The PDK used here is ASAP7 with modified .lib files: the timing, capacitance and power values were changed, while the .lef, .gds and wire RC files are unchanged. All results below are for the modified .lib, and differ from what the original PDK gives.

===== src/rtl/rr_arb_pkg.sv =====
// Shared constants and state encoding for the round-robin arbitrating multiplexer.
package rr_arb_pkg;

    localparam int DEF_WIDTH = 32;
    localparam int DEF_NCH   = 5;

    typedef enum logic {
        ST_EMPTY = 1'b0,
        ST_FULL  = 1'b1
    } state_e;

endpackage


===== src/rtl/rr_arb_mux_if.sv =====
// Handshake bundle: NCH upstream channels in, one registered output channel out.
interface rr_arb_mux_if
    import rr_arb_pkg::*;
#(
    parameter int WIDTH = DEF_WIDTH,
    parameter int NCH   = DEF_NCH,
    parameter int SELW  = 3
);

    logic [NCH-1:0]       ch_enable;
    logic [NCH-1:0]       in_valid;
    logic [NCH*WIDTH-1:0] in_data;
    logic [NCH-1:0]       in_ready;
    logic                 out_valid;
    logic [WIDTH-1:0]     out_data;
    logic [SELW-1:0]      out_sel;
    logic                 out_ready;

    modport slave (
        input  ch_enable, in_valid, in_data, out_ready,
        output in_ready, out_valid, out_data, out_sel
    );

    modport master (
        output ch_enable, in_valid, in_data, out_ready,
        input  in_ready, out_valid, out_data, out_sel
    );

endinterface


===== src/rtl/rr_arb_mux_grant.sv =====
// Combinational grant finder: first request at or above ptr, wrapping modulo NCH.
module rr_grant
    import rr_arb_pkg::*;
#(
    parameter int NCH  = DEF_NCH,
    parameter int SELW = 3
) (
    input  logic [NCH-1:0]  req_i,
    input  logic [SELW-1:0] ptr_i,
    output logic [SELW-1:0] grant_o,
    output logic            any_o
);

    logic [2*NCH-1:0] dbl;
    logic [NCH-1:0]   rot;
    logic [SELW-1:0]  off;
    logic [SELW:0]    sum;
    logic             hit;

    always_comb begin
        // Rotating the doubled vector puts channel ptr at bit 0 so a plain LSB-first search wraps.
        dbl = {req_i, req_i} >> ptr_i;
        rot = dbl[NCH-1:0];
        off = '0;
        hit = 1'b0;
        for (int unsigned i = 0; i < NCH; i++) begin
            if (rot[i] && !hit) begin
                off = SELW'(i);
                hit = 1'b1;
            end
        end
        sum = {1'b0, ptr_i} + {1'b0, off};
        if (sum >= (SELW+1)'(NCH)) begin
            sum = sum - (SELW+1)'(NCH);
        end
        grant_o = sum[SELW-1:0];
        any_o   = |req_i;
    end

endmodule


===== src/rtl/rr_arb_mux.sv =====
// N-channel arbitrating mux with one registered output stage; round-robin or fixed priority.
module rr_arb_mux
    import rr_arb_pkg::*;
#(
    parameter int WIDTH   = DEF_WIDTH,
    parameter int NCH     = DEF_NCH,
    parameter int SELW    = 3,
    parameter int RR_MODE = 1
) (
    input  logic         clock,
    input  logic         reset,
    rr_arb_mux_if.slave  bus
);

    state_e           state_q, state_d;
    logic [WIDTH-1:0] out_data_q, out_data_d;
    logic [SELW-1:0]  out_sel_q, out_sel_d;
    logic [SELW-1:0]  rr_ptr_q, rr_ptr_d;

    logic [NCH-1:0]   req;
    logic [SELW-1:0]  search_ptr;
    logic [SELW-1:0]  grant;
    logic             any;
    logic [NCH-1:0]   grant_oh;
    logic [WIDTH-1:0] sel_data;
    logic             can_load;
    logic             load;

    assign req        = bus.in_valid & bus.ch_enable;
    assign search_ptr = (RR_MODE != 0) ? rr_ptr_q : '0;

    rr_grant #(
        .NCH  (NCH),
        .SELW (SELW)
    ) u_grant (
        .req_i   (req),
        .ptr_i   (search_ptr),
        .grant_o (grant),
        .any_o   (any)
    );

    // Reset blocks the upstream handshake so nothing is accepted in a reset cycle.
    assign can_load = (state_q == ST_EMPTY) || bus.out_ready;
    assign load     = can_load && any && !reset;
    assign grant_oh = any ? (NCH'(1) << grant) : '0;

    always_comb begin
        sel_data = '0;
        for (int unsigned i = 0; i < NCH; i++) begin
            sel_data = sel_data | (bus.in_data[i*WIDTH +: WIDTH] & {WIDTH{grant_oh[i]}});
        end
    end

    always_comb begin
        state_d    = state_q;
        out_data_d = out_data_q;
        out_sel_d  = out_sel_q;
        rr_ptr_d   = rr_ptr_q;
        unique case (state_q)
            ST_EMPTY: begin
                if (load) begin
                    state_d = ST_FULL;
                end
            end
            ST_FULL: begin
                if (!load && bus.out_ready) begin
                    state_d = ST_EMPTY;
                end
            end
            default: state_d = ST_EMPTY;
        endcase
        if (load) begin
            out_data_d = sel_data;
            out_sel_d  = grant;
            if (RR_MODE != 0) begin
                rr_ptr_d = (grant == SELW'(NCH-1)) ? '0 : grant + 1'b1;
            end
        end
    end

    always_ff @(posedge clock) begin
        if (reset) begin
            state_q    <= ST_EMPTY;
            out_data_q <= '0;
            out_sel_q  <= '0;
            rr_ptr_q   <= '0;
        end else begin
            state_q    <= state_d;
            out_data_q <= out_data_d;
            out_sel_q  <= out_sel_d;
            rr_ptr_q   <= rr_ptr_d;
        end
    end

    assign bus.in_ready  = load ? grant_oh : '0;
    assign bus.out_valid = (state_q == ST_FULL);
    assign bus.out_data  = out_data_q;
    assign bus.out_sel   = out_sel_q;

endmodule

===== src/flat_wrapper.sv =====
// flat-port wrapper written by rule: the top's interface ports become plain ports
module rr_arb_mux_flat import rr_arb_pkg::*;
#(
    parameter int WIDTH   = DEF_WIDTH,
    parameter int NCH     = DEF_NCH,
    parameter int SELW    = 3,
    parameter int RR_MODE = 1
)
  (clock, reset, bus_ch_enable, bus_in_valid, bus_in_data, bus_out_ready, bus_in_ready, bus_out_valid, bus_out_data, bus_out_sel);
  rr_arb_mux_if #(.WIDTH(WIDTH), .NCH(NCH), .SELW(SELW)) bus_i ();
  input  logic clock;
  input  logic reset;
  input wire logic [$bits(bus_i.ch_enable)-1:0] bus_ch_enable;
  input wire logic [$bits(bus_i.in_valid)-1:0] bus_in_valid;
  input wire logic [$bits(bus_i.in_data)-1:0] bus_in_data;
  input wire logic [$bits(bus_i.out_ready)-1:0] bus_out_ready;
  output wire logic [$bits(bus_i.in_ready)-1:0] bus_in_ready;
  output wire logic [$bits(bus_i.out_valid)-1:0] bus_out_valid;
  output wire logic [$bits(bus_i.out_data)-1:0] bus_out_data;
  output wire logic [$bits(bus_i.out_sel)-1:0] bus_out_sel;
  assign bus_i.ch_enable = bus_ch_enable;
  assign bus_i.in_valid = bus_in_valid;
  assign bus_i.in_data = bus_in_data;
  assign bus_i.out_ready = bus_out_ready;
  assign bus_in_ready = bus_i.in_ready;
  assign bus_out_valid = bus_i.out_valid;
  assign bus_out_data = bus_i.out_data;
  assign bus_out_sel = bus_i.out_sel;
  rr_arb_mux #(.WIDTH(WIDTH), .NCH(NCH), .SELW(SELW), .RR_MODE(RR_MODE)) u_core (.clock(clock), .reset(reset), .bus(bus_i));
endmodule

===== config.mk =====
export PLATFORM = asap7
export DESIGN_NAME = rr_arb_mux_flat
export DESIGN_NICKNAME = d
export VERILOG_FILES = /design/src/rtl/rr_arb_pkg.sv /design/src/rtl/rr_arb_mux_if.sv /design/src/rtl/rr_arb_mux_grant.sv /design/src/rtl/rr_arb_mux.sv /design/src/flat_wrapper.sv
export SDC_FILE = /design/constraint.sdc
export NUM_CORES = 1
export LEC_CHECK = 0
export ABC_CLOCK_PERIOD_IN_PS = 1500
export BC_NLDM_LIB_FILES = /design/modified/asap7sc7p5t_AO_RVT_FF_nldm_211120.lib /design/modified/asap7sc7p5t_INVBUF_RVT_FF_nldm_220122.lib /design/modified/asap7sc7p5t_OA_RVT_FF_nldm_211120.lib /design/modified/asap7sc7p5t_SIMPLE_RVT_FF_nldm_211120.lib /design/modified/asap7sc7p5t_SEQ_RVT_FF_nldm_220123.lib
export BUFFER_PORTS_ARGS = -buffer_cell BUFx2_ASAP7_75t_R
export CAP_MARGIN = 20
export CORE_ASPECT_RATIO = 0.75
export CORE_MARGIN = 3
export CORE_UTILIZATION = 50
export CORNER = BC
export CTS_BUF_LIST = BUFx4_ASAP7_75t_R
export CTS_CLUSTER_SIZE = 10
export DETAILED_ROUTE_END_ITERATION = 6
export GPL_TIMING_DRIVEN = 0
export PLACE_DENSITY = 0.81
export SYNTH_ARGS = -nofsm -noshare
export SYNTH_HDL_FRONTEND = slang
export SYNTH_SLANG_ARGS = --single-unit

===== constraint.sdc =====
# times in ps, capacitances in fF
create_clock -name clock -period 1500 [get_ports clock]
set_clock_uncertainty 5 [all_clocks]
set_input_delay 75 -clock clock [delete_from_list [all_inputs] [get_ports clock]]
set_output_delay 75 -clock clock [all_outputs]
set_load 0.5 [all_outputs]

===== asap7_excerpts/config.mk =====
# From asap7/config.mk (excerpt)
# A value set with ?= is a default, which the design's own settings replace.
export DONT_USE_CELLS          = *x1p*_ASAP7* *xp*_ASAP7*
export DONT_USE_CELLS          += SDF* ICG*
export IO_PLACER_H             ?= M4
export IO_PLACER_V             ?= M5
export MIN_ROUTING_LAYER       ?= M2
export MIN_CLK_ROUTING_LAYER   ?= M4
export MAX_ROUTING_LAYER       ?= M7

===== asap7_excerpts/tech.lef =====
# From asap7/lef/asap7_tech_1x_201209.lef (excerpt)
LAYER M1
  TYPE ROUTING ;
  DIRECTION VERTICAL ;
  PITCH 0.036 ;
  WIDTH 0.018 ;
END M1
LAYER M2
  TYPE ROUTING ;
  DIRECTION HORIZONTAL ;
  WIDTH 0.018 ;
  PITCH 0.045 0.036 ;
END M2
LAYER M3
  TYPE ROUTING ;
  DIRECTION VERTICAL ;
  PITCH 0.036 ;
  WIDTH 0.018 ;
END M3
LAYER M4
  TYPE ROUTING ;
  DIRECTION HORIZONTAL ;
  PITCH 0.048 ;
  WIDTH 0.024 ;
END M4
LAYER M5
  TYPE ROUTING ;
  DIRECTION VERTICAL ;
  PITCH 0.048 ;
  WIDTH 0.024 ;
END M5
LAYER M6
  TYPE ROUTING ;
  DIRECTION HORIZONTAL ;
  PITCH 0.064 ;
  WIDTH 0.032 ;
END M6
LAYER M7
  TYPE ROUTING ;
  DIRECTION VERTICAL ;
  PITCH 0.064 ;
  WIDTH 0.032 ;
  TYPE ROUTING ;
  DIRECTION VERTICAL ;
END M7
# From asap7/lef/asap7sc7p5t_28_R_1x_220121a.lef (excerpt)
SITE asap7sc7p5t
  CLASS CORE ;
  SIZE 0.054 BY 0.270 ;
END asap7sc7p5t

===== asap7_excerpts/setRC.tcl =====
# From asap7/setRC.tcl (excerpt)
# kohm/um and fF/um, for estimates until the routed wires are extracted.
set_layer_rc -layer M2 -resistance 4.62311E-02 -capacitance 1.84542E-01
set_layer_rc -layer M3 -resistance 3.63251E-02 -capacitance 1.53955E-01
set_layer_rc -layer M4 -resistance 2.03083E-02 -capacitance 1.89434E-01
set_layer_rc -layer M5 -resistance 1.93005E-02 -capacitance 1.71593E-01
set_layer_rc -layer M6 -resistance 1.18619E-02 -capacitance 1.76146E-01
set_layer_rc -layer M7 -resistance 1.25311E-02 -capacitance 1.47030E-01
set_wire_rc -signal -resistance 3.23151E-02 -capacitance 1.73323E-01
set_wire_rc -clock -resistance 5.13971E-02 -capacitance 1.44549E-01

===== asap7_excerpts/modified/cells.lib =====
/* modified .lib (not the original values) */
/* An excerpt, not the whole library; the values are the modified ones that the flow read. Cells:
   for some kinds of gate, the type with the most total area after synthesis of the first run. Some
   cells of the worst setup path after layout of the first run are included. Some of that path's
   arcs have their delay table, with only the index points near the path's slews and loads. Of an
   arc's conditions, only those that set its delay on the path are kept. The other tables are
   samples, cut to their first index points. All files have the units and conditions of the first.
   Other cells, attributes and tables are omitted. */
/* /design/modified/asap7sc7p5t_AO_RVT_FF_nldm_211120.lib (modified) */
library (asap7sc7p5t_AO_RVT_FF_nldm_211120) {
  delay_model : table_lookup;
  capacitive_load_unit (1,ff);
  leakage_power_unit : "1pW";
  time_unit : "1ps";
  voltage_unit : "1V";
  input_threshold_pct_fall : 50;
  input_threshold_pct_rise : 50;
  nom_voltage : 0.77;
  output_threshold_pct_fall : 50;
  output_threshold_pct_rise : 50;
  slew_lower_threshold_pct_fall : 10;
  slew_lower_threshold_pct_rise : 10;
  slew_upper_threshold_pct_fall : 90;
  slew_upper_threshold_pct_rise : 90;
  lu_table_template (delay_template_7x7_x1) {
    variable_1 : input_net_transition;
    variable_2 : total_output_net_capacitance;
  }
  power_lut_template (power_template_7x7_x1) {
    variable_1 : input_transition_time;
    variable_2 : total_output_net_capacitance;
  }
  cell (AO211x2_ASAP7_75t_R) {
    area : 0.23328;
    leakage_power () {
      value : 154.673;
    }
    pin (Y) {
      direction : output;
      function : "(A1 * A2) + (B) + (C)";
      internal_power () {
        related_pin : "C";
        when : "(!A1 * !A2 * !B)";
        rise_power (power_template_7x7_x1) {
          index_1 ("5, 10");
          index_2 ("1.44, 2.88, 5.76");
          values ( \
            "0.186914, 0.196094, 0.207419", \
            "0.176093, 0.184602, 0.19591" \
          );
        }
      }
    }
    pin (A1) {
      direction : input;
      capacitance : 0.689338;
    }
    pin (A2) {
      direction : input;
      capacitance : 0.653212;
    }
    pin (B) {
      direction : input;
      capacitance : 0.623611;
    }
    pin (C) {
      direction : input;
      capacitance : 0.651405;
    }
  }
  cell (AO32x1_ASAP7_75t_R) {
    area : 0.11664;
    pin (Y) {
      direction : output;
      function : "(A1 * A2 * A3) + (B1 * B2)";
      timing () {
        related_pin : "B1";
        timing_sense : positive_unate;
        timing_type : combinational;
        when : "(A1 * A2 * !A3 * B2)";
        cell_rise (delay_template_7x7_x1) {
          index_1 ("5, 10, 20, 40");
          index_2 ("1.44, 2.88, 5.76");
          values ( \
            "21.7704, 26.9219, 35.9693", \
            "23.4182, 28.575, 37.6101", \
            "26.3746, 31.5273, 40.5921", \
            "30.9936, 36.2831, 45.4731" \
          );
        }
      }
    }
    pin (A1) {
      direction : input;
      capacitance : 0.383594;
    }
    pin (A2) {
      direction : input;
      capacitance : 0.324119;
    }
    pin (A3) {
      direction : input;
      capacitance : 0.357039;
    }
    pin (B1) {
      direction : input;
      capacitance : 0.335277;
    }
    pin (B2) {
      direction : input;
      capacitance : 0.305731;
    }
  }
}
/* /design/modified/asap7sc7p5t_INVBUF_RVT_FF_nldm_220122.lib (modified) */
library (asap7sc7p5t_INVBUF_RVT_FF_nldm_211120) {
  lu_table_template (delay_template_7x7_x1) {
    variable_1 : input_net_transition;
    variable_2 : total_output_net_capacitance;
  }
  cell (BUFx2_ASAP7_75t_R) {
    area : 0.0729;
    leakage_power () {
      value : 107.853;
    }
    pin (Y) {
      direction : output;
      function : "A";
      timing () {
        related_pin : "A";
        timing_sense : positive_unate;
        timing_type : combinational;
        cell_rise (delay_template_7x7_x1) {
          index_1 ("5, 10, 20");
          index_2 ("1.44, 2.88");
          values ( \
            "12.1913, 14.3885", \
            "13.6562, 15.8478", \
            "16.2523, 18.4302" \
          );
        }
      }
    }
    pin (A) {
      direction : input;
      capacitance : 0.461634;
    }
  }
  cell (INVx1_ASAP7_75t_R) {
    area : 0.04374;
    leakage_power () {
      value : 37.5086;
    }
    pin (Y) {
      direction : output;
      function : "!A";
      timing () {
        related_pin : "A";
        timing_sense : negative_unate;
        timing_type : combinational;
        cell_rise (delay_template_7x7_x1) {
          index_1 ("10, 20, 40, 80, 160, 320");
          index_2 ("0.72, 1.44, 2.88");
          values ( \
            "8.66312, 11.4919, 16.4905", \
            "11.3791, 15.1365, 21.0573", \
            "15.1732, 20.1559, 28.0873", \
            "20.3939, 27.2352, 37.8079", \
            "27.9985, 37.0799, 51.1669", \
            "39.4357, 51.409, 70.345" \
          );
        }
      }
    }
    pin (A) {
      direction : input;
      capacitance : 0.656367;
    }
  }
}
/* /design/modified/asap7sc7p5t_OA_RVT_FF_nldm_211120.lib (modified) */
library (asap7sc7p5t_OA_RVT_FF_nldm_211120) {
  lu_table_template (delay_template_7x7_x1) {
    variable_1 : input_net_transition;
    variable_2 : total_output_net_capacitance;
  }
  power_lut_template (power_template_7x7_x1) {
    variable_1 : input_transition_time;
    variable_2 : total_output_net_capacitance;
  }
  cell (OA211x2_ASAP7_75t_R) {
    area : 0.11664;
    pin (Y) {
      direction : output;
      function : "(A1 * B * C) + (A2 * B * C)";
      timing () {
        related_pin : "A2";
        timing_sense : positive_unate;
        timing_type : combinational;
        cell_fall (delay_template_7x7_x1) {
          index_1 ("40, 80");
          index_2 ("1.44, 2.88");
          values ( \
            "47.092, 51.1269", \
            "59.3805, 63.6627" \
          );
        }
      }
    }
    pin (A1) {
      direction : input;
      capacitance : 0.481638;
    }
    pin (A2) {
      direction : input;
      capacitance : 0.507673;
    }
    pin (B) {
      direction : input;
      capacitance : 0.388945;
    }
    pin (C) {
      direction : input;
      capacitance : 0.398062;
    }
  }
  cell (OA31x2_ASAP7_75t_R) {
    area : 0.2187;
    leakage_power () {
      value : 122.007;
    }
    pin (Y) {
      direction : output;
      function : "(A1 * B1) + (A2 * B1) + (A3 * B1)";
      internal_power () {
        related_pin : "B1";
        when : "(!A1 * !A2 * A3)";
        rise_power (power_template_7x7_x1) {
          index_1 ("5, 10, 20");
          index_2 ("1.44, 2.88, 5.76");
          values ( \
            "0.266853, 0.27525, 0.287603", \
            "0.262467, 0.270723, 0.2831", \
            "0.258752, 0.264617, 0.278377" \
          );
        }
      }
    }
    pin (A1) {
      direction : input;
      capacitance : 0.869405;
    }
    pin (A2) {
      direction : input;
      capacitance : 0.873238;
    }
    pin (A3) {
      direction : input;
      capacitance : 1.03123;
    }
    pin (B1) {
      direction : input;
      capacitance : 0.494986;
    }
  }
}
/* /design/modified/asap7sc7p5t_SIMPLE_RVT_FF_nldm_211120.lib (modified) */
library (asap7sc7p5t_SIMPLE_RVT_FF_nldm_250407) {
  lu_table_template (delay_template_7x7) {
    variable_1 : input_net_transition;
    variable_2 : total_output_net_capacitance;
  }
  cell (AND2x2_ASAP7_75t_R) {
    area : 0.08748;
    cell_leakage_power : 90.4756;
    leakage_power () {
      value : 90.4756;
    }
    pin (Y) {
      direction : output;
      function : "(A * B)";
      timing () {
        related_pin : "B";
        timing_sense : positive_unate;
        timing_type : combinational;
        cell_rise (delay_template_7x7) {
          index_1 ("10, 20");
          index_2 ("1.44, 2.88");
          values ( \
            "23.5309, 27.2066", \
            "27.4508, 31.1246" \
          );
        }
      }
    }
    pin (A) {
      direction : input;
      capacitance : 0.435456;
    }
    pin (B) {
      direction : input;
      capacitance : 0.444298;
    }
  }
  cell (FAx1_ASAP7_75t_R) {
    area : 0.20412;
    cell_leakage_power : 187.605;
    leakage_power () {
      value : 187.605;
    }
    pin (CON) {
      direction : output;
      function : "(!A * !B) + (!A * !CI) + (!B * !CI)";
    }
    pin (SN) {
      direction : output;
      function : "(A * B * !CI) + (A * !B * CI) + (!A * B * CI) + (!A * !B * !CI)";
      timing () {
        related_pin : "CI";
        timing_sense : positive_unate;
        timing_type : combinational;
        when : "(!A * B)";
        cell_fall (delay_template_7x7) {
          index_1 ("5, 10, 20");
          index_2 ("2.88, 5.76, 11.52");
          values ( \
            "74.7628, 124.733, 224.416", \
            "76.8638, 126.964, 226.745", \
            "81.1418, 131.331, 231.144" \
          );
        }
      }
    }
    pin (A) {
      direction : input;
      capacitance : 1.47116;
    }
    pin (B) {
      direction : input;
      capacitance : 1.61423;
    }
    pin (CI) {
      direction : input;
      capacitance : 1.18893;
    }
  }
  cell (NAND2x1_ASAP7_75t_R) {
    area : 0.08748;
    cell_leakage_power : 92.739;
    leakage_power () {
      value : 92.739;
    }
    pin (Y) {
      direction : output;
      function : "(!A) + (!B)";
      timing () {
        related_pin : "A";
        timing_sense : negative_unate;
        timing_type : combinational;
        cell_rise (delay_template_7x7) {
          index_1 ("5, 10, 20");
          index_2 ("0.72, 1.44");
          values ( \
            "10.3141, 12.9771", \
            "12.494, 15.1729", \
            "16.3514, 19.5389" \
          );
        }
      }
    }
    pin (A) {
      direction : input;
      capacitance : 0.744496;
    }
    pin (B) {
      direction : input;
      capacitance : 0.745579;
    }
  }
  cell (NOR2x1_ASAP7_75t_R) {
    area : 0.08748;
    cell_leakage_power : 53.2126;
    leakage_power () {
      value : 53.2126;
    }
    pin (Y) {
      direction : output;
      function : "(!A * !B)";
    }
    pin (A) {
      direction : input;
      capacitance : 0.795291;
    }
    pin (B) {
      direction : input;
      capacitance : 0.806059;
    }
  }
  cell (NOR3x1_ASAP7_75t_R) {
    area : 0.16038;
    pin (Y) {
      direction : output;
      function : "(!A * !B * !C)";
      timing () {
        related_pin : "C";
        timing_sense : negative_unate;
        timing_type : combinational;
        cell_fall (delay_template_7x7) {
          index_1 ("10, 20, 40");
          index_2 ("2.88, 5.76, 11.52");
          values ( \
            "20.537, 29.1856, 46.1369", \
            "24.4742, 33.1582, 50.1249", \
            "31.6141, 41.1516, 58.2106" \
          );
        }
      }
    }
    pin (A) {
      direction : input;
      capacitance : 1.04772;
    }
    pin (B) {
      direction : input;
      capacitance : 1.01944;
    }
    pin (C) {
      direction : input;
      capacitance : 0.990756;
    }
  }
  cell (OR3x1_ASAP7_75t_R) {
    area : 0.08748;
    cell_leakage_power : 78.6312;
    leakage_power () {
      value : 78.6312;
    }
    pin (Y) {
      direction : output;
      function : "(A) + (B) + (C)";
      timing () {
        related_pin : "B";
        timing_sense : positive_unate;
        timing_type : combinational;
        cell_fall (delay_template_7x7) {
          index_1 ("20, 40");
          index_2 ("1.44, 2.88");
          values ( \
            "19.7741, 23.1412", \
            "22.6156, 26.093" \
          );
        }
      }
    }
    pin (A) {
      direction : input;
      capacitance : 0.47066;
    }
    pin (B) {
      direction : input;
      capacitance : 0.441495;
    }
    pin (C) {
      direction : input;
      capacitance : 0.465313;
    }
  }
  cell (XNOR2x2_ASAP7_75t_R) {
    area : 0.16038;
    cell_leakage_power : 209.936;
    leakage_power () {
      value : 209.936;
    }
    pin (Y) {
      direction : output;
      function : "(A * B) + (!A * !B)";
      timing () {
        related_pin : "A";
        timing_sense : non_unate;
        timing_type : combinational;
        cell_rise (delay_template_7x7) {
          index_1 ("5, 10");
          index_2 ("1.44, 2.88");
          values ( \
            "19.0765, 21.1625", \
            "20.1394, 22.2304" \
          );
        }
      }
    }
    pin (A) {
      direction : input;
      capacitance : 0.746746;
    }
    pin (B) {
      direction : input;
      capacitance : 0.699895;
    }
  }
}
/* /design/modified/asap7sc7p5t_SEQ_RVT_FF_nldm_220123.lib (modified) */
library (asap7sc7p5t_SEQ_RVT_FF_nldm_220123) {
  lu_table_template (delay_template_7x7) {
    variable_1 : input_net_transition;
    variable_2 : total_output_net_capacitance;
  }
  power_lut_template (passive_power_template_7x1) {
    variable_1 : input_transition_time;
  }
  cell (DFFHQNx1_ASAP7_75t_R) {
    area : 0.2916;
    leakage_power () {
      value : 203.442;
    }
    pin (QN) {
      direction : output;
      function : "IQN";
      timing () {
        related_pin : "CLK";
        timing_sense : non_unate;
        timing_type : rising_edge;
        cell_fall (delay_template_7x7) {
          index_1 ("5, 10, 20");
          index_2 ("0.72, 1.44");
          values ( \
            "46.7204, 51.8941", \
            "48.9317, 54.1098", \
            "52.8684, 58.048" \
          );
        }
      }
    }
    pin (CLK) {
      direction : input;
      capacitance : 0.490689;
      internal_power () {
        when : "(!D * !QN)";
        fall_power (passive_power_template_7x1) {
          index_1 ("5, 10, 20");
          values ( \
            "0.598549, 0.593718, 0.589418" \
          );
        }
      }
    }
    pin (D) {
      direction : input;
      capacitance : 0.584069;
    }
    ff (IQN,IQNN) {
      clocked_on : "CLK";
      next_state : "!D";
    }
  }
}

Results with the modified .lib:
# Yosys cells after proc, flatten, opt, wreduce, memory -nomap -nowiden
# Cells that the tools add are included.
[classes]
addsub = 3
mul = 0
div_mod_pow = 0
magnitude_cmp = 1
eq_ne = 1
shift = 2
muxes = 15
bitwise_logic = 11
n_reduce_logical = 15
[ops]
columns = ["op", "n"]
rows = [
  ["32-bit bitwise AND", 5],
  ["32-bit OR", 4],
  ["3-bit 2-to-1 mux", 5],
  ["5-bit 2-to-1 mux", 2],
  ["10-bit by 3-bit right shift with 5-bit output", 1],
  ["1-bit logical AND", 7],
  ["1-bit 2-to-1 mux", 7],
  ["1-bit logical NOT", 6],
  ["5-bit bitwise AND", 1],
  ["5-bit OR reduction", 1],
  ["1-bit by 3-bit left shift with 5-bit output, first input constant", 1],
  ["3-bit by 3-bit adder with 4-bit output", 1],
  ["4-bit by 3-bit greater-or-equal comparator with 1-bit output, second input constant", 1],
  ["3-bit by 1-bit adder with 3-bit output, second input constant", 1],
  ["3-bit equality test, second input constant", 1],
  ["3-bit subtractor, second input constant", 1],
  ["1-bit case mux with 2 select lines", 1],
  ["1-bit logical OR", 1],
  ["1-bit NOT", 1],
]
[totals]
ff_bits = 39
latch_bits = 0
ram_bits = 0
rom_bits = 0
input_bits = 173
out_inout_bits = 41
wordCells = 52
memories = 0

# Longest topological paths before layout
# Gate-level depths: netlist of the first run.
[logic_depth]
word_depth = 25
mapped_depth = 21

# Hierarchy
# A second synthesis of the first run with hierarchy kept.
[hier_totals]
cells_unflattened = 442
area_unflattened_um2 = 53.290
[modules_own_cells]
columns = ["mod", "n_inst", "cells_each", "area_per_inst_um2", "seq_area_each_um2"]
rows = [
  ["rr_arb_mux", 1, 342, 42.151, 11.372],
  ["rr_grant", 1, 100, 11.139, 0.000],
]

# Worst setup path before layout of the first run
# No wires, ideal clock.
[synth_path]
kind = "input port to output port"
startpoint = "input port bus_in_valid[1]"
endpoint = "output port bus_in_ready[3]"
arrival_time_ps = 551.4
required_time_ps = 1420.0
path_slack_ps = 868.6
cell_stages = 16
n_path_buf = 1
cell_sequence = "AND2x2 AND3x1 OA31x2 AOI211x1 OA211x2 FAx1 INVx1 AO21x1 AND2x2 AND3x1 AO32x1 NOR3x1 AND2x4 BUFx2 OR3x1 INVx1"
[synth_via]
elab_chain_len = 21
word_cells_on_any_way = 28
classes_between = "2 x add/sub; 1 x order compare; 2 x shift; 11 x mux; 1 x bitwise; 11 x reduce/logical"
[synth_lines]
columns = ["element", "line", "source"]
rows = [
  ["from (decl)", "flat_wrapper.sv:14", "input wire logic [$bits(bus_i.in_valid)-1:0] bus_in_valid;"],
  ["5-bit bitwise AND (*)", "rr_arb_mux.sv:29", "assign req = bus.in_valid & bus.ch_enable;"],
  ["10-bit by 3-bit right shift with 5-bit output", "rr_arb_mux_grant.sv:22", "dbl = {req_i, req_i} >> ptr_i;"],
  ["1-bit 2-to-1 mux", "rr_arb_mux_grant.sv:27", "if (rot[i] && !hit) begin"],
  ["1-bit logical NOT", "rr_arb_mux_grant.sv:27", ""],
  ["1-bit logical AND", "rr_arb_mux_grant.sv:27", ""],
  ["1-bit 2-to-1 mux", "rr_arb_mux_grant.sv:27", ""],
  ["1-bit logical NOT", "rr_arb_mux_grant.sv:27", ""],
  ["1-bit logical AND", "rr_arb_mux_grant.sv:27", ""],
  ["[... 5 more ...]", "n/a", ""],
  ["1-bit logical AND", "rr_arb_mux_grant.sv:27", ""],
  ["3-bit 2-to-1 mux", "rr_arb_mux_grant.sv:27", ""],
  ["3-bit by 3-bit adder with 4-bit output", "rr_arb_mux_grant.sv:32", "sum = {1'b0, ptr_i} + {1'b0, off};"],
  ["4-bit by 3-bit greater-or-equal comparator with 1-bit output or 3-bit subtractor (tied branches)", "rr_arb_mux_grant.sv:33, rr_arb_mux_grant.sv:34", ""],
  ["3-bit 2-to-1 mux", "rr_arb_mux_grant.sv:33", "if (sum >= (SELW+1)'(NCH)) begin"],
  ["1-bit by 3-bit left shift with 5-bit output", "rr_arb_mux.sv:45", "assign grant_oh = any ? (NCH'(1) << grant) : '0;"],
  ["5-bit 2-to-1 mux", "rr_arb_mux.sv:45", ""],
  ["5-bit 2-to-1 mux (*)", "rr_arb_mux.sv:95", "assign bus.in_ready = load ? grant_oh : '0;"],
  ["to (decl)", "flat_wrapper.sv:17", "output wire logic [$bits(bus_i.in_ready)-1:0] bus_in_ready;"],
]
# Every way passes the cells marked *; elsewhere a longest branch is shown, timed or not.

# Worst setup path after layout of the first run
[layout_path]
startpoint = "register u_core.rr_ptr_q[0]"
endpoint = "output port bus_in_ready[3]"
[layout_via]
elab_chain_len = 20
word_cells_on_any_way = 24
classes_between = "2 x add/sub; 1 x order compare; 2 x shift; 11 x mux; 8 x reduce/logical"
[layout_lines]
columns = ["element", "line", "source"]
rows = [
  ["from (decl)", "rr_arb_mux.sv:18", "logic [SELW-1:0] rr_ptr_q, rr_ptr_d;"],
  ["from (signal assigned)", "rr_arb_mux.sv:91", "rr_ptr_q <= rr_ptr_d;"],
  ["10-bit by 3-bit right shift with 5-bit output", "rr_arb_mux_grant.sv:22", ""],
  ["1-bit 2-to-1 mux", "rr_arb_mux_grant.sv:27", ""],
  ["1-bit logical NOT", "rr_arb_mux_grant.sv:27", ""],
  ["1-bit logical AND", "rr_arb_mux_grant.sv:27", ""],
  ["1-bit 2-to-1 mux", "rr_arb_mux_grant.sv:27", ""],
  ["1-bit logical NOT", "rr_arb_mux_grant.sv:27", ""],
  ["1-bit logical AND", "rr_arb_mux_grant.sv:27", ""],
  ["1-bit 2-to-1 mux", "rr_arb_mux_grant.sv:27", ""],
  ["[... 4 more ...]", "n/a", ""],
  ["1-bit logical AND", "rr_arb_mux_grant.sv:27", ""],
  ["3-bit 2-to-1 mux", "rr_arb_mux_grant.sv:27", ""],
  ["3-bit by 3-bit adder with 4-bit output (*)", "rr_arb_mux_grant.sv:32", ""],
  ["4-bit by 3-bit greater-or-equal comparator with 1-bit output or 3-bit subtractor (tied branches)", "rr_arb_mux_grant.sv:33, rr_arb_mux_grant.sv:34", ""],
  ["3-bit 2-to-1 mux (*)", "rr_arb_mux_grant.sv:33", ""],
  ["1-bit by 3-bit left shift with 5-bit output (*)", "rr_arb_mux.sv:45", ""],
  ["5-bit 2-to-1 mux (*)", "rr_arb_mux.sv:45", ""],
  ["5-bit 2-to-1 mux (*)", "rr_arb_mux.sv:95", ""],
]
# Marked as above.

# Cells and area after synthesis of the first run, for the excerpt's cell types
[synth_cells_by_type]
columns = ["cell_type", "n", "total_area_um2"]
rows = [
  ["DFFHQNx1", 39, 11.372],
  ["AO211x2", 33, 7.698],
  ["OA31x2", 35, 7.654],
  ["AND2x2", 84, 7.348],
  ["BUFx2", 63, 4.593],
  ["INVx1", 45, 1.968],
  ["OR3x1", 12, 1.050],
  ["NAND2x1", 6, 0.525],
  ["OA211x2", 4, 0.467],
  ["FAx1", 2, 0.408],
  ["NOR2x1", 3, 0.262],
  ["AO32x1", 2, 0.233],
  ["NOR3x1", 1, 0.160],
  ["XNOR2x2", 1, 0.160],
  ["other types (26)", 267, 28.664],
  ["all cells", 597, 72.565],
]

# Cell delays on the worst setup path of the routed design of the first run
# With extracted wires. A load is pins plus wire; the timer also models wire resistance, so a delay can differ from the table's value at that load.
[layout_launch]
kind = "flip-flop to output port"
launch_clock_arrival_ps = 39.7
[layout_arcs]
columns = ["cell_type", "pins", "edges", "wire_delay_in_ps", "in_slew_ps", "load_fF", "cell_delay_ps"]
rows = [
  ["DFFHQNx1", "CLK -> QN", "rise -> fall", 0.0, 17.3, 1.22, 55.3],
  ["BUFx6f", "A -> Y", "fall -> fall", 0.1, 23.0, 7.56, 17.7],
  ["INVx3", "A -> Y", "fall -> rise", 2.3, 12.7, 6.10, 14.3],
  ["AND3x1", "A -> Y", "rise -> rise", 0.3, 20.3, 1.71, 34.2],
  ["OA31x2", "A1 -> Y", "rise -> rise", 0.2, 22.2, 2.10, 39.6],
  ["AOI211x1", "B -> Y", "rise -> fall", 0.1, 17.3, 4.08, 20.3],
  ["OA211x2", "A2 -> Y", "fall -> fall", 0.2, 51.8, 1.27, 50.2],
  ["FAx1", "CI -> SN", "fall -> fall", 0.1, 15.6, 5.37, 120.8],
  ["INVx1", "A -> Y", "fall -> rise", 0.5, 151.7, 2.71, 48.1],
  ["AO21x1", "A1 -> Y", "rise -> rise", 0.2, 60.8, 1.10, 21.4],
  ["AND2x2", "B -> Y", "rise -> rise", 0.1, 11.9, 1.48, 24.3],
  ["AND3x1", "C -> Y", "rise -> rise", 0.1, 12.7, 0.50, 25.5],
  ["AO32x1", "B1 -> Y", "rise -> rise", 0.0, 11.4, 1.52, 24.1],
  ["NOR3x1", "C -> Y", "rise -> fall", 0.1, 16.4, 5.16, 29.7],
  ["AND2x4", "A -> Y", "fall -> fall", 0.8, 43.8, 2.18, 36.0],
  ["BUFx2", "A -> Y", "fall -> fall", 0.1, 10.9, 7.60, 21.4],
  ["OR3x1", "B -> Y", "fall -> fall", 1.5, 23.0, 2.17, 21.8],
  ["INVx1", "A -> Y", "fall -> rise", 0.1, 12.9, 0.54, 8.7],
  ["BUFx2", "A -> Y", "rise -> rise", 0.0, 9.5, 0.91, 12.7],
]
[layout_capture]
arrival_time_ps = 672.9
required_time_ps = 1420.0
path_slack_ps = 747.1

Results with the modified .lib:
==> impl_results.md, run 1 <==
* #FFs+latches synth at 39
* Max VDD drop at ~2000 µV
* Row count at 37
* Initial DRC Count at approximately 140
* H-tree depth at 2
* Cells after Synth at slightly below 600
* Final nets at 992
* Slowest stage cell, crit path: FAx1
* Post-Route WL at roughly 2700 µm
* Via count at approximately 7000
* CP max FO at 10
* Crit share post-route at 0.502
* Postcts setup bufs at 0
* CTS tree: done
* WS Path Type: reg -> out
* Clk sinks at 39
* Crit Reg-Reg Endpoint: u_core.bus.out_data[18]
* Worst-Margin Slew at 157 ps
* Yosys synthesis warning count at 1
* Worst r2r path cells at 18
* Post-synthesis sequential area ratio at 0.157
* Worst Setup EP: bus_in_ready[3]
* Clock Latency Late Sink at about 40 ps
* Cell taking the most area after synthesis: DFFHQNx1
* Core Box Area at 139 µm²
* Data required, critical path at about 1400 ps
* Fmax achieved at roughly 1300 MHz
* Fill count at about 800
* Die footprint at between 300 and 400 µm²
* Area growth syn-to-layout at 25.4%
* Via density per instance at 7.88
* N_diodes at 0
* First-pass GRT wire length at around 3700 µm
* Synth Net Count at between 700 and 800
* Rel. slew slack at 0.508
* Pre-antenna DRT Iters at 4
* Status: finished, final reports clean
* Die height at between 15 and 20 µm
* Yosys top cell area share at 0.157
* Area of all sequential standard cells at 11.4 µm²
* Clock Path Buffers at 2
* Post-route DRC at 0
* Vias in the first global route at around 6500
* Area of the multi-input gates at ~54 µm²
* GR Util All Layers at 0.0923
* PwrDens at ~5500 mW/mm²
* Largest net degree at the start of global routing at 13
* CP Launch Point: u_core.rr_ptr_q[0]
* Root buffer cell: BUFx4
* Avg Cell Area, Syn at 0.122 µm²
* Setup TNS at 0 ps
* I/O pin count at 214
* Final setup fails at 0
* Hold slack at approximately 34 ps
* Port Buffer Count at 213
* Commonest cells after routing, fill and taps aside: BUFx2, AND2x2, AND4x1, OA21x2, INVx1
* Cell area after placement at around 90 µm²
* Final Cell Area at around 91 µm²
* CTS hold repair buffers at 0
* Top cells by area, synth: DFFHQNx1, AO211x2, OA31x2
* Clock Pin Slew Worst Setup and Hold Paths at between 15 and 20 ps
* Routed length per instance at between 2 and 3 µm
* Remaining antenna violation count at 0
* Critical Path, Cell by Cell: BUFx6f -> INVx3 -> AND3x1 -> OA31x2 -> AOI211x1 -> OA211x2 -> FAx1 -> INVx1 -> AO21x1 -> AND2x2 -> AND3x1 -> AO32x1 -> NOR3x1 -> AND2x4 -> BUFx2 -> OR3x1 -> INVx1 -> BUFx2
* Crit. End Element: primary output
* Post-CTS sizing at 0
* Gr ovfl total at 0
* Num CTS Buffers at 5
* Starting Density at 0.523
* Lkg Pwr at around 63 nW
* Final hold vios at 0
* Share of cells above drive strength 1 at 0.641
* Yosys cell types at 40
* Mapped cell area at 72.6 µm²
* Final min period at between 700 and 800 ps
* RR Startpoint: u_core.rr_ptr_q[0]
* Setup slack, reg-to-reg at between 800 and 900 ps
* Final HPWL DP at around 2300 µm
* Crit path DAT at 673 ps
* Unrepaired setup endpoints after global routing: no
* Worst Hold Class: in -> reg
* Max-cap check violation count at 0
* Max incr delay on CP at roughly 120 ps
* Gpl congestion at around 0.57
* CP Launch Type: register
* Die Span X at approximately 20 µm
* Max Slew Vio Count at 0
* Commonest non-fill, non-tap cell in the layout: BUFx2
==> worst min path at each step <==
stage | startpoint | endpoint | slack [ps] | depth (start not counted)
floorplan | u_core.bus.out_sel[0] | u_core.bus.out_sel[0] | 46 | 1
global placement | u_core.bus.out_sel[0] | u_core.bus.out_sel[0] | 47 | 1
detailed placement | u_core.bus.out_sel[0] | u_core.bus.out_sel[0] | 48 | 1
CTS | reset | u_core.rr_ptr_q[1] | 33 | 2
global route | reset | u_core.rr_ptr_q[1] | 34 | 2
finish | reset | u_core.rr_ptr_q[1] | 34 | 2
==> cell usage after synthesis, drive strengths merged <==
master	instances
OR3	12
OR5	1
INV	48
AOI22	1
OA31	35
AND3	22
OR2	3
AND5	1
FA	2
OR4	1
OAI22	1
NOR2	4
OA22	1
XNOR2	1
DFFHQN	39
AO22	35
NOR3	1
AO31	1
AOI211	6
OA211	4
NAND3	1
AO21	39
AOI21	5
BUF	68
AO32	2
AO221	2
NAND2	6
OAI21	4
AND2	86
AND4	66
AO211	33
OA21	66
==> critical path: cells and delay by family (launching register included) <==
family                   cells  cell delay, ps
adder cells (fa/ha/maj)      1             121
AO/OA/AOI/OAI                5             156
buffers and inverters        6             123
AND/OR/NAND/NOR              6             172
flip-flops                   1              55
==> area by class of cell <==
type	count	area share
Clock buffer	6	0.00673
Sequential cell	39	0.125
Inverter	48	0.0240
Clock inverter	2	0.00160
Multi-Input combinational cell	442	0.591
Tap cell	74	0.0237
Buffer	68	0.0578
Timing Repair Buffer	213	0.171
==> stage by stage <==
stage	utilization	setup slack, ps	total power [mW]	std cells
after floorplan	-	869	0.400	597
final	0.656	747	0.505	892
after detailed placement	0.651	775	0.481	884
after CTS	0.656	753	0.503	892
after global placement	0.651	787	0.473	884
after global routing	0.656	723	0.523	892
==> kinds of logic (layout without fill, tap and decap cells) <==
| logic type | Yosys count | count (layout) | synth area share |
|---|---|---|---|
| buf+inv | 116 | 337 | 0.103 |
| simple gates | 204 | 204 | 0.266 |
| flops | 39 | 39 | 0.157 |
| fa+ha+maj | 2 | 2 | 0.00563 |
| compound gates | 235 | 235 | 0.467 |
| xor+xnor | 1 | 1 | 0.00221 |
==> state kept, by name, summed over array words and instances (netlist names) <==
name and count:
u_core.rr_ptr_q 3, u_core.bus.out_data 32, u_core.bus.out_sel 3, u_core.bus.out_valid 1
==> where the power goes <==
part	internal, mW	switching (mW)
clock	0.00810	0.0137
combinational	0.204	0.216
sequential	0.0581	0.00487
==> routing by layer <==
metal / track usage / vias to the layer above / wire [µm]
M3: 0.148 / 648 / 988
M2: 0.193 / 3597 / 886
M7: 0 / - / 0
M5: 0.0588 / 2 / 289
M4: 0.0605 / 139 / 505
M1: - / 2646 / -
M6: 0 / 0 / 1
Power figures use the tool's default switching activity.
==> run 2: changes to the inputs <==
ABC_AREA = 1   (was default)
ABC_CLOCK_PERIOD_IN_PS = 635   (was 1500)
CORE_UTILIZATION = 47   (was 50)
clock period = 635 ps   (was 1500 ps; I/O delays follow)
Results with the modified .lib:
==> run 2 against run 1 <==
Wire length decreased by 11%. Global-route usage decreased by 0.75 points. Synthesized cell count increased by 26%. Final area decreased by 4.7%. Cell count increased by 17%. Critical path depth decreased by 2. Sequential cell count unchanged. Register-to-register slack got worse by 730 ps. Via count decreased by 6.9%. Worst hold slack got worse by 26 ps.
==> impl_results.md, run 2 <==
* Async set-reset flop share out of synthesis at 0 (unchanged)
* Post-CTS sizing at 0 (unchanged)
* HP Start: bus_in_data[62] (was reset)
* Num CTS Buffers at 5 (unchanged)
* Hold Crit Endpoint: u_core.bus.out_data[30] (was u_core.rr_ptr_q[1])
* Core Box Area at 139 µm² (unchanged)
* Port Buffer Count at 212 (was 213)
* Area of all sequential standard cells at 11.4 µm² (unchanged)
* Final setup fails at 0 (unchanged)
* Routed length per instance at 2.28 µm (was 2.99 µm)
* Data required, critical path at 598 ps (was 1420 ps)
* Post-Route WL at 2380 µm (was 2670 µm)
* WS Path Type: reg -> out (unchanged)
* Gpl congestion at 0.559 (was 0.569)
* Commonest non-fill, non-tap cell in the layout: BUFx2 (unchanged)
* Fill count at 905 (was 802)
* Postcts setup bufs at 0 (unchanged)
* Pre-antenna DRT Iters at 4 (unchanged)
* Setup slack, reg-to-reg at 105 ps (was 839 ps)
* Crit Reg-Reg Endpoint: u_core.bus.out_data[4] (was u_core.bus.out_data[18])
* Crit path DAT at 543 ps (was 673 ps)
* Vias in the first global route at 6144 (was 6504)
* Final hold vios at 0 (unchanged)
* Die footprint at 328 µm² (was 327 µm²)
* N_diodes at 0 (unchanged)
* Max Slew Vio Count at 0 (unchanged)
* Cells after Synth at 752 (was 597)
* CP max FO at 10 (unchanged)
* Top-count cell post-synth: INVx1 (was AND2x2)
* Final nets at 1146 (was 992)
* CP Launch Type: register (unchanged)
* GR Util All Layers at 0.0849 (was 0.0923)
* Remaining antenna violation count at 0 (unchanged)
* Worst Hold Path Cells at 5 (was 2)
* Clock Path Buffers at 2 (unchanged)
* Worst Hold Class: in -> reg (unchanged)
* RR Startpoint: u_core.rr_ptr_q[0] (unchanged)
* First-pass GRT wire length at 3380 µm (was 3740 µm)
* Status: finished, final reports clean (unchanged)
* Commonest cells after routing, fill and taps aside: BUFx2, INVx1, NOR2x1 (was BUFx2, AND2x2, AND4x1, OA21x2, INVx1)
* Unrepaired setup endpoints after global routing: no (unchanged)
* Clock Pin Slew Worst Setup and Hold Paths at 19 ps (was 17 ps)
* Area of the multi-input gates at 42.2 µm² (was 53.7 µm²)
* Setup TNS at 0 ps (unchanged)
* Final Cell Area at 86.7 µm² (was 91.0 µm²)
* Cell area after placement at 86.0 µm² (was 90.3 µm²)
* Yosys synthesis warning count at 1 (unchanged)
* Gr ovfl total at 0 (unchanged)
* Row count at 37 (unchanged)
* CTS hold repair buffers at 0 (unchanged)
* Largest net degree at the start of global routing at 13 (unchanged)
* I/O pin count at 214 (unchanged)
* Yosys cell types at 28 (was 40)
* M4 GRT Util at 0.0655 (was 0.0605)
* Synth Net Count at 927 (was 772)
* Die height at 16.4 µm (about the same)
* H-tree depth at 2 (unchanged)
* Crit share post-route at 0.913
* #FFs+latches synth at 39 (unchanged)
* Hold slack at 8.01 ps (was 34.0 ps)
* Yosys top cell area share at 0.166 (was 0.157)
* Final min period at roughly 580 ps
* M3 GRT Util at 0.125 (was 0.148)
* Die Span X at 19.9 µm (about the same)
* Crit. End Element: primary output (unchanged)
* Cell taking the most area after synthesis: DFFHQNx1 (unchanged)
* Rel. slew slack at 0.697 (was 0.508)
* GRT Max-Usage Layer: M2 (unchanged)
* Via density per instance at 6.26 (was 7.88)
* Worst r2r path cells at 18 (unchanged)
* Share of cells above drive strength 1 at 0.332 (was 0.641)
* Post-route DRC at 0 (unchanged)
* Worst-Margin Slew at 96.8 ps (was 157 ps)
* Clk sinks at 39 (unchanged)
* Global routing usage on M2 at 0.180 (was 0.193)
* Max-cap check violation count at 0 (unchanged)
* Max FFs per register at 32 (unchanged)
* Initial DRC Count at 112 (was 142)
* Via count at 6547 (was 7032)
* Post-synthesis sequential area ratio at 0.166 (was 0.157)
* Root buffer cell: BUFx4 (unchanged)
* Commonest cells post-synth: INVx1, NOR2x1, OR4x1, AOI21x1, DFFHQNx1 (was AND2x2, AND4x1, OA21x2, BUFx2, INVx1)
* Area growth syn-to-layout at 26.9% (was 25.4%)
* Final HPWL DP at 2050 µm (was 2260 µm)
* Mapped cell area at 68.4 µm² (was 72.6 µm²)
* CTS tree: done (unchanged)
* Avg Cell Area, Syn at 0.0909 µm² (was 0.122 µm²)
* Fmax achieved at roughly 1700 MHz
* Top cells by area, synth: DFFHQNx1, INVx1, AOI21x1 (was DFFHQNx1, AO211x2, OA31x2)
* Clock Latency Late Sink at 41 ps (was 40 ps)
* Starting Density at 0.493 (was 0.523)
* Ys flop type: DFFHQNx1 (unchanged)
run 2: cell types whose count changed after synthesis, sizes merged, moves of 66 or more:
cell / previous run / this run
AND2: 86 / 7
AND4: 66 / 0
AOI21: 5 / 88
INV: 48 / 250
NOR2: 4 / 112
OR4: 1 / 96
run 2: layout make-up:
type / instances / area share
well taps: 74 / 0.0249
clock inverters: 2 / 0.00168
plain buffers: 47 / 0.0437
multi-input cells: 416 / 0.486
flip-flops and latches: 39 / 0.131
repair buffers: 212 / 0.178
clock buffers: 6 / 0.00706
inverters: 250 / 0.127
run 2: metrics by stage:
stage / utilization / std cells / setup slack (ps)
after global routing: 0.626 / 1046 / 27.6
after global placement: 0.620 / 1038 / 99.8
after CTS: 0.626 / 1046 / 54.3
final: 0.626 / 1046 / 55.4
after detailed placement: 0.620 / 1038 / 94.0
after floorplan: - / 752 / 156
run 2: how the worst max path moves through the flow:
stage	start	end	slack, ps	cells past startpoint
2_1_floorplan	u_core.rr_ptr_q[0]	u_core.bus.out_data[2]	156	20
3_3_place_gp	u_core.rr_ptr_q[0]	u_core.bus.out_data[21]	100	18
3_5_place_dp	u_core.rr_ptr_q[0]	u_core.bus.out_data[21]	94	18
4_1_cts	u_core.rr_ptr_q[0]	bus_in_ready[1]	54	16
5_1_grt	u_core.rr_ptr_q[0]	bus_in_ready[1]	28	18
6_report	u_core.rr_ptr_q[0]	bus_in_ready[1]	55	16
run 2: critical path: stages (launching register included):
cell and delay [ps]:
DFFHQNx1 54, BUFx6f 19, INVx5 13, AOI21x1 14, OR3x1 20, NAND2x1 13
AO21x1 19, INVx1 11, OA211x2 42, FAx1 84, INVx1 62, AND3x1 43
AOI21x1 21, NAND2x2 34, BUFx4f 24, NOR2x1 11, BUFx2 15
run 2: metal layers:
metal | vias up | routed length [µm] | share of wire
M7 | - | 0 | 0
M6 | 0 | 0 | 0
M5 | 4 | 273 | 0.11
M4 | 126 | 490 | 0.21
M3 | 514 | 782 | 0.33
M2 | 3158 | 836 | 0.35
M1 | 2745 | - | -
run 2: cell families after synthesis:
logic type / share of synthesized area
XOR/XNOR: 0.0141
adder cells (fa/ha/maj): 0.00597
AO/OA/AOI/OAI: 0.222
buffers and inverters: 0.217
flip-flops: 0.166
AND/OR/NAND/NOR: 0.375
Power of run 2 is left out: the tool's default activity adds up to more than one toggle a clock period on the data nets, which glitch-free logic cannot reach.
==> run 3: changes to the inputs <==
ABC_AREA = default   (was 1)
CORE_UTILIZATION = 48   (was 47)
Results with the modified .lib:
==> run 3 against run 2 <==
Worst setup slack worse by 39 ps. Wire length is 12% higher. First-iteration DRC count is 70% higher. Die area is 2.6% higher. Worst hold slack better by 3.2 ps. Via count is 9.4% higher. Global-route usage is 0.50 points higher. Largest cell class unchanged.
==> impl_results.md, run 3 (synthesized netlist as in run 1, its figures left out) <==
* Area growth syn-to-layout at 28.1% (was 26.9%)
* Crit path DAT at 581 ps (was 543 ps)
* Worst-Margin Slew at 63.5 ps (was 96.8 ps)
* CP top delay family: simple AND/OR/NAND/NOR gates (was buffers and inverters)
* Fmax achieved at 1620 MHz (was 1730 MHz)
* Remaining antenna violation count at 0 (unchanged)
* Row count at 38 (was 37)
* Final Cell Area at 93.0 µm² (was 86.7 µm²)
* Placed Cells at 886 (was 1038)
* Critical Path, Cell by Cell: BUFx6f -> BUFx3 -> AND3x1 -> OA31x2 -> AOI211x1 -> OA211x2 -> FAx1 -> INVx1 -> FAx1 -> INVx1 -> AO21x1 -> AND2x2 -> AND3x1 -> AO32x1 -> NOR3x2 -> AND2x4 -> OR3x1 -> INVx1 -> BUFx2 (was BUFx6f -> INVx5 -> AOI21x1 -> OR3x1 -> NAND2x1 -> AO21x1 -> INVx1 -> OA211x2 -> FAx1 -> INVx1 -> AND3x1 -> AOI21x1 -> NAND2x2 -> BUFx4f -> NOR2x1 -> BUFx2)
* Routed length per instance at 2.92 µm (was 2.28 µm)
* CP bufs+invs at 6 (unchanged)
* Starting Density at 0.500 (was 0.493)
* Max Slew Vio Count at 0 (unchanged)
* Max FFs per register at 32 (unchanged)
* Root buffer cell: BUFx4 (unchanged)
* Post-route DRC at 0 (unchanged)
* Final Worst Setup Slack at 16.8 ps (was 55.4 ps)
* Die Span X at 20.2 µm (was 19.9 µm)
* Final min period at 618 ps (was 580 ps)
* Final hold vios at 0 (unchanged)
* Final setup fails at 0 (unchanged)
* N_diodes at 0 (unchanged)
* Via count at 7164 (was 6547)
* Max incr delay on CP at 68 ps (was 84 ps)
* Clock Path Buffers at 2 (unchanged)
* Fill count at 795 (was 905)
* Area of all sequential standard cells at 11.4 µm² (unchanged)
* Cell area after placement at 90.3 µm² (was 86.0 µm²)
* H-tree depth at 2 (unchanged)
* Rel. slew slack at 0.802 (was 0.697)
* Num CTS Buffers at 5 (unchanged)
* Initial DRC Count at 190 (was 112)
* CTS tree: done (unchanged)
* CP dominant cell by count: INVx1
* Die footprint at 336 µm² (was 328 µm²)
* Gr ovfl total at 0 (unchanged)
* Crit. End Element: primary output (unchanged)
* CP max FO at 10 (unchanged)
* Clock Latency Late Sink at 40 ps (was 41 ps)
* Hold slack at 11.2 ps (was 8.01 ps)
* Core Box Area at 145 µm² (was 139 µm²)
* Data required, critical path at 598 ps (about the same)
* I/O pin count at 214 (unchanged)
* Commonest cells after routing, fill and taps aside: BUFx2, AND2x2, AND4x1, OA21x2, INVx1 (was BUFx2, INVx1, NOR2x1)
* Fin util at 0.641 (was 0.626)
* Max VDD drop at approximately 4000 µV
* Design Power at roughly 1.2 mW
* Port Buffer Count at 213 (was 212)
* Final nets at 1012 (was 1146)
* Gpl congestion at 0.596 (was 0.559)
* M4 GRT Util at 0.0663 (was 0.0655)
* CP Launch Type: register (unchanged)
* Setup TNS at 0 ps (unchanged)
* GRT Max-Usage Layer: M2 (unchanged)
* Non-filler cells, final at 914 (was 1046)
* Die height at 16.6 µm (was 16.4 µm)
* Area of the multi-input gates at 53.9 µm² (was 42.2 µm²)
* Status: finished, final reports clean (unchanged)
* PwrDens at 13200 mW/mm²
* Clk sinks at 39 (unchanged)
* Max-cap check violation count at 0 (unchanged)
* Final HPWL DP at 2240 µm (was 2050 µm)
* Lkg Pwr at 65.3 nW
* Vias in the first global route at 6556 (was 6144)
* First-pass GRT wire length at 3790 µm (was 3380 µm)
* Via density per instance at 7.84 (was 6.26)
* Crit share post-route at 0.973 (was 0.913)
* WS Path Type: reg -> out (unchanged)
* Worst Hold Class: in -> reg (unchanged)
* M3 GRT Util at 0.139 (was 0.125)
* Post-Route WL at 2670 µm (was 2380 µm)
* GR Util All Layers at 0.0899 (was 0.0849)
* Global routing usage on M2 at 0.184 (was 0.180)
* Pre-antenna DRT Iters at 6 (was 4)
* Largest net degree at the start of global routing at 13 (unchanged)
* Setup Slack @ Placement at -21.3 ps (was 94.0 ps)
* Share of cells above drive strength 1 at 0.650 (was 0.332)
* Commonest non-fill, non-tap cell in the layout: BUFx2 (unchanged)
* Slowest stage cell, crit path: FAx1 (unchanged)
* Clock Pin Slew Worst Setup and Hold Paths at 18 ps (was 19 ps)
run 3: cell count changes in the layout (fill, tap and decap cells not counted), sizes merged, moves of 42 or more:
cell	previous run	this run
INV	252	50
AND4	0	66
NOR2	112	4
OR4	96	1
AND2	7	86
BUF	265	307
AOI21	88	5
run 3: worst paths after layout:
kind / start / to / slack (ps) / depth (start not counted)
worst min register to register: u_core.bus.out_sel[0] / u_core.bus.out_sel[0] / 48 / 1
worst max register to register: u_core.rr_ptr_q[0] / u_core.bus.out_data[17] / 18 / 21
worst min-delay path: reset / u_core.rr_ptr_q[1] / 11 / 4
worst max-delay path: u_core.rr_ptr_q[0] / bus_in_ready[3] / 17 / 19
run 3: cell type report:
class	instances	area share
flip-flops and latches	39	0.122
plain buffers	67	0.0558
well taps	76	0.0238
clock buffers	6	0.00659
repair buffers	234	0.186
clock inverters	2	0.00157
inverters	48	0.0235
multi-input cells	442	0.580
run 3: power by group:
part           total, mW  internal [mW]  switching, mW
combinational       1.02          0.506          0.518
clock             0.0509         0.0191         0.0318
sequential         0.149          0.137         0.0114
run 3: per-layer routing:
metal	part of all wire	wire length (µm)
M7	0	0
M5	0.11	284
M3	0.37	991
M6	0	0
M2	0.32	862
M4	0.20	533
run 3: timing repair:
item / 4_1_cts / 5_1_grt
resized for setup: 2 / 0
setup buffers: 7 / 12
hold endpoints to repair: 1 / 1
hold buffers: 1 / 1
endpoints found under the setup margin: 37 / 16
pin swaps: 5 / 7
run 3: worst reg2reg max path: stages, from the launching register on:
cell,delay [ps]
DFFHQNx1,57
BUFx6f,17
BUFx3,20
AND3x1,34
OA31x2,36
AOI211x1,15
OA211x2,43
FAx1,24
INVx1,16
FAx1,68
INVx1,19
AO21x1,21
AND2x2,25
AND3x1,26
AO32x1,29
BUFx3,15
OR3x1,9
BUFx2,21
BUFx2,26
OA21x2,32
AO22x1,20
OA31x2,30
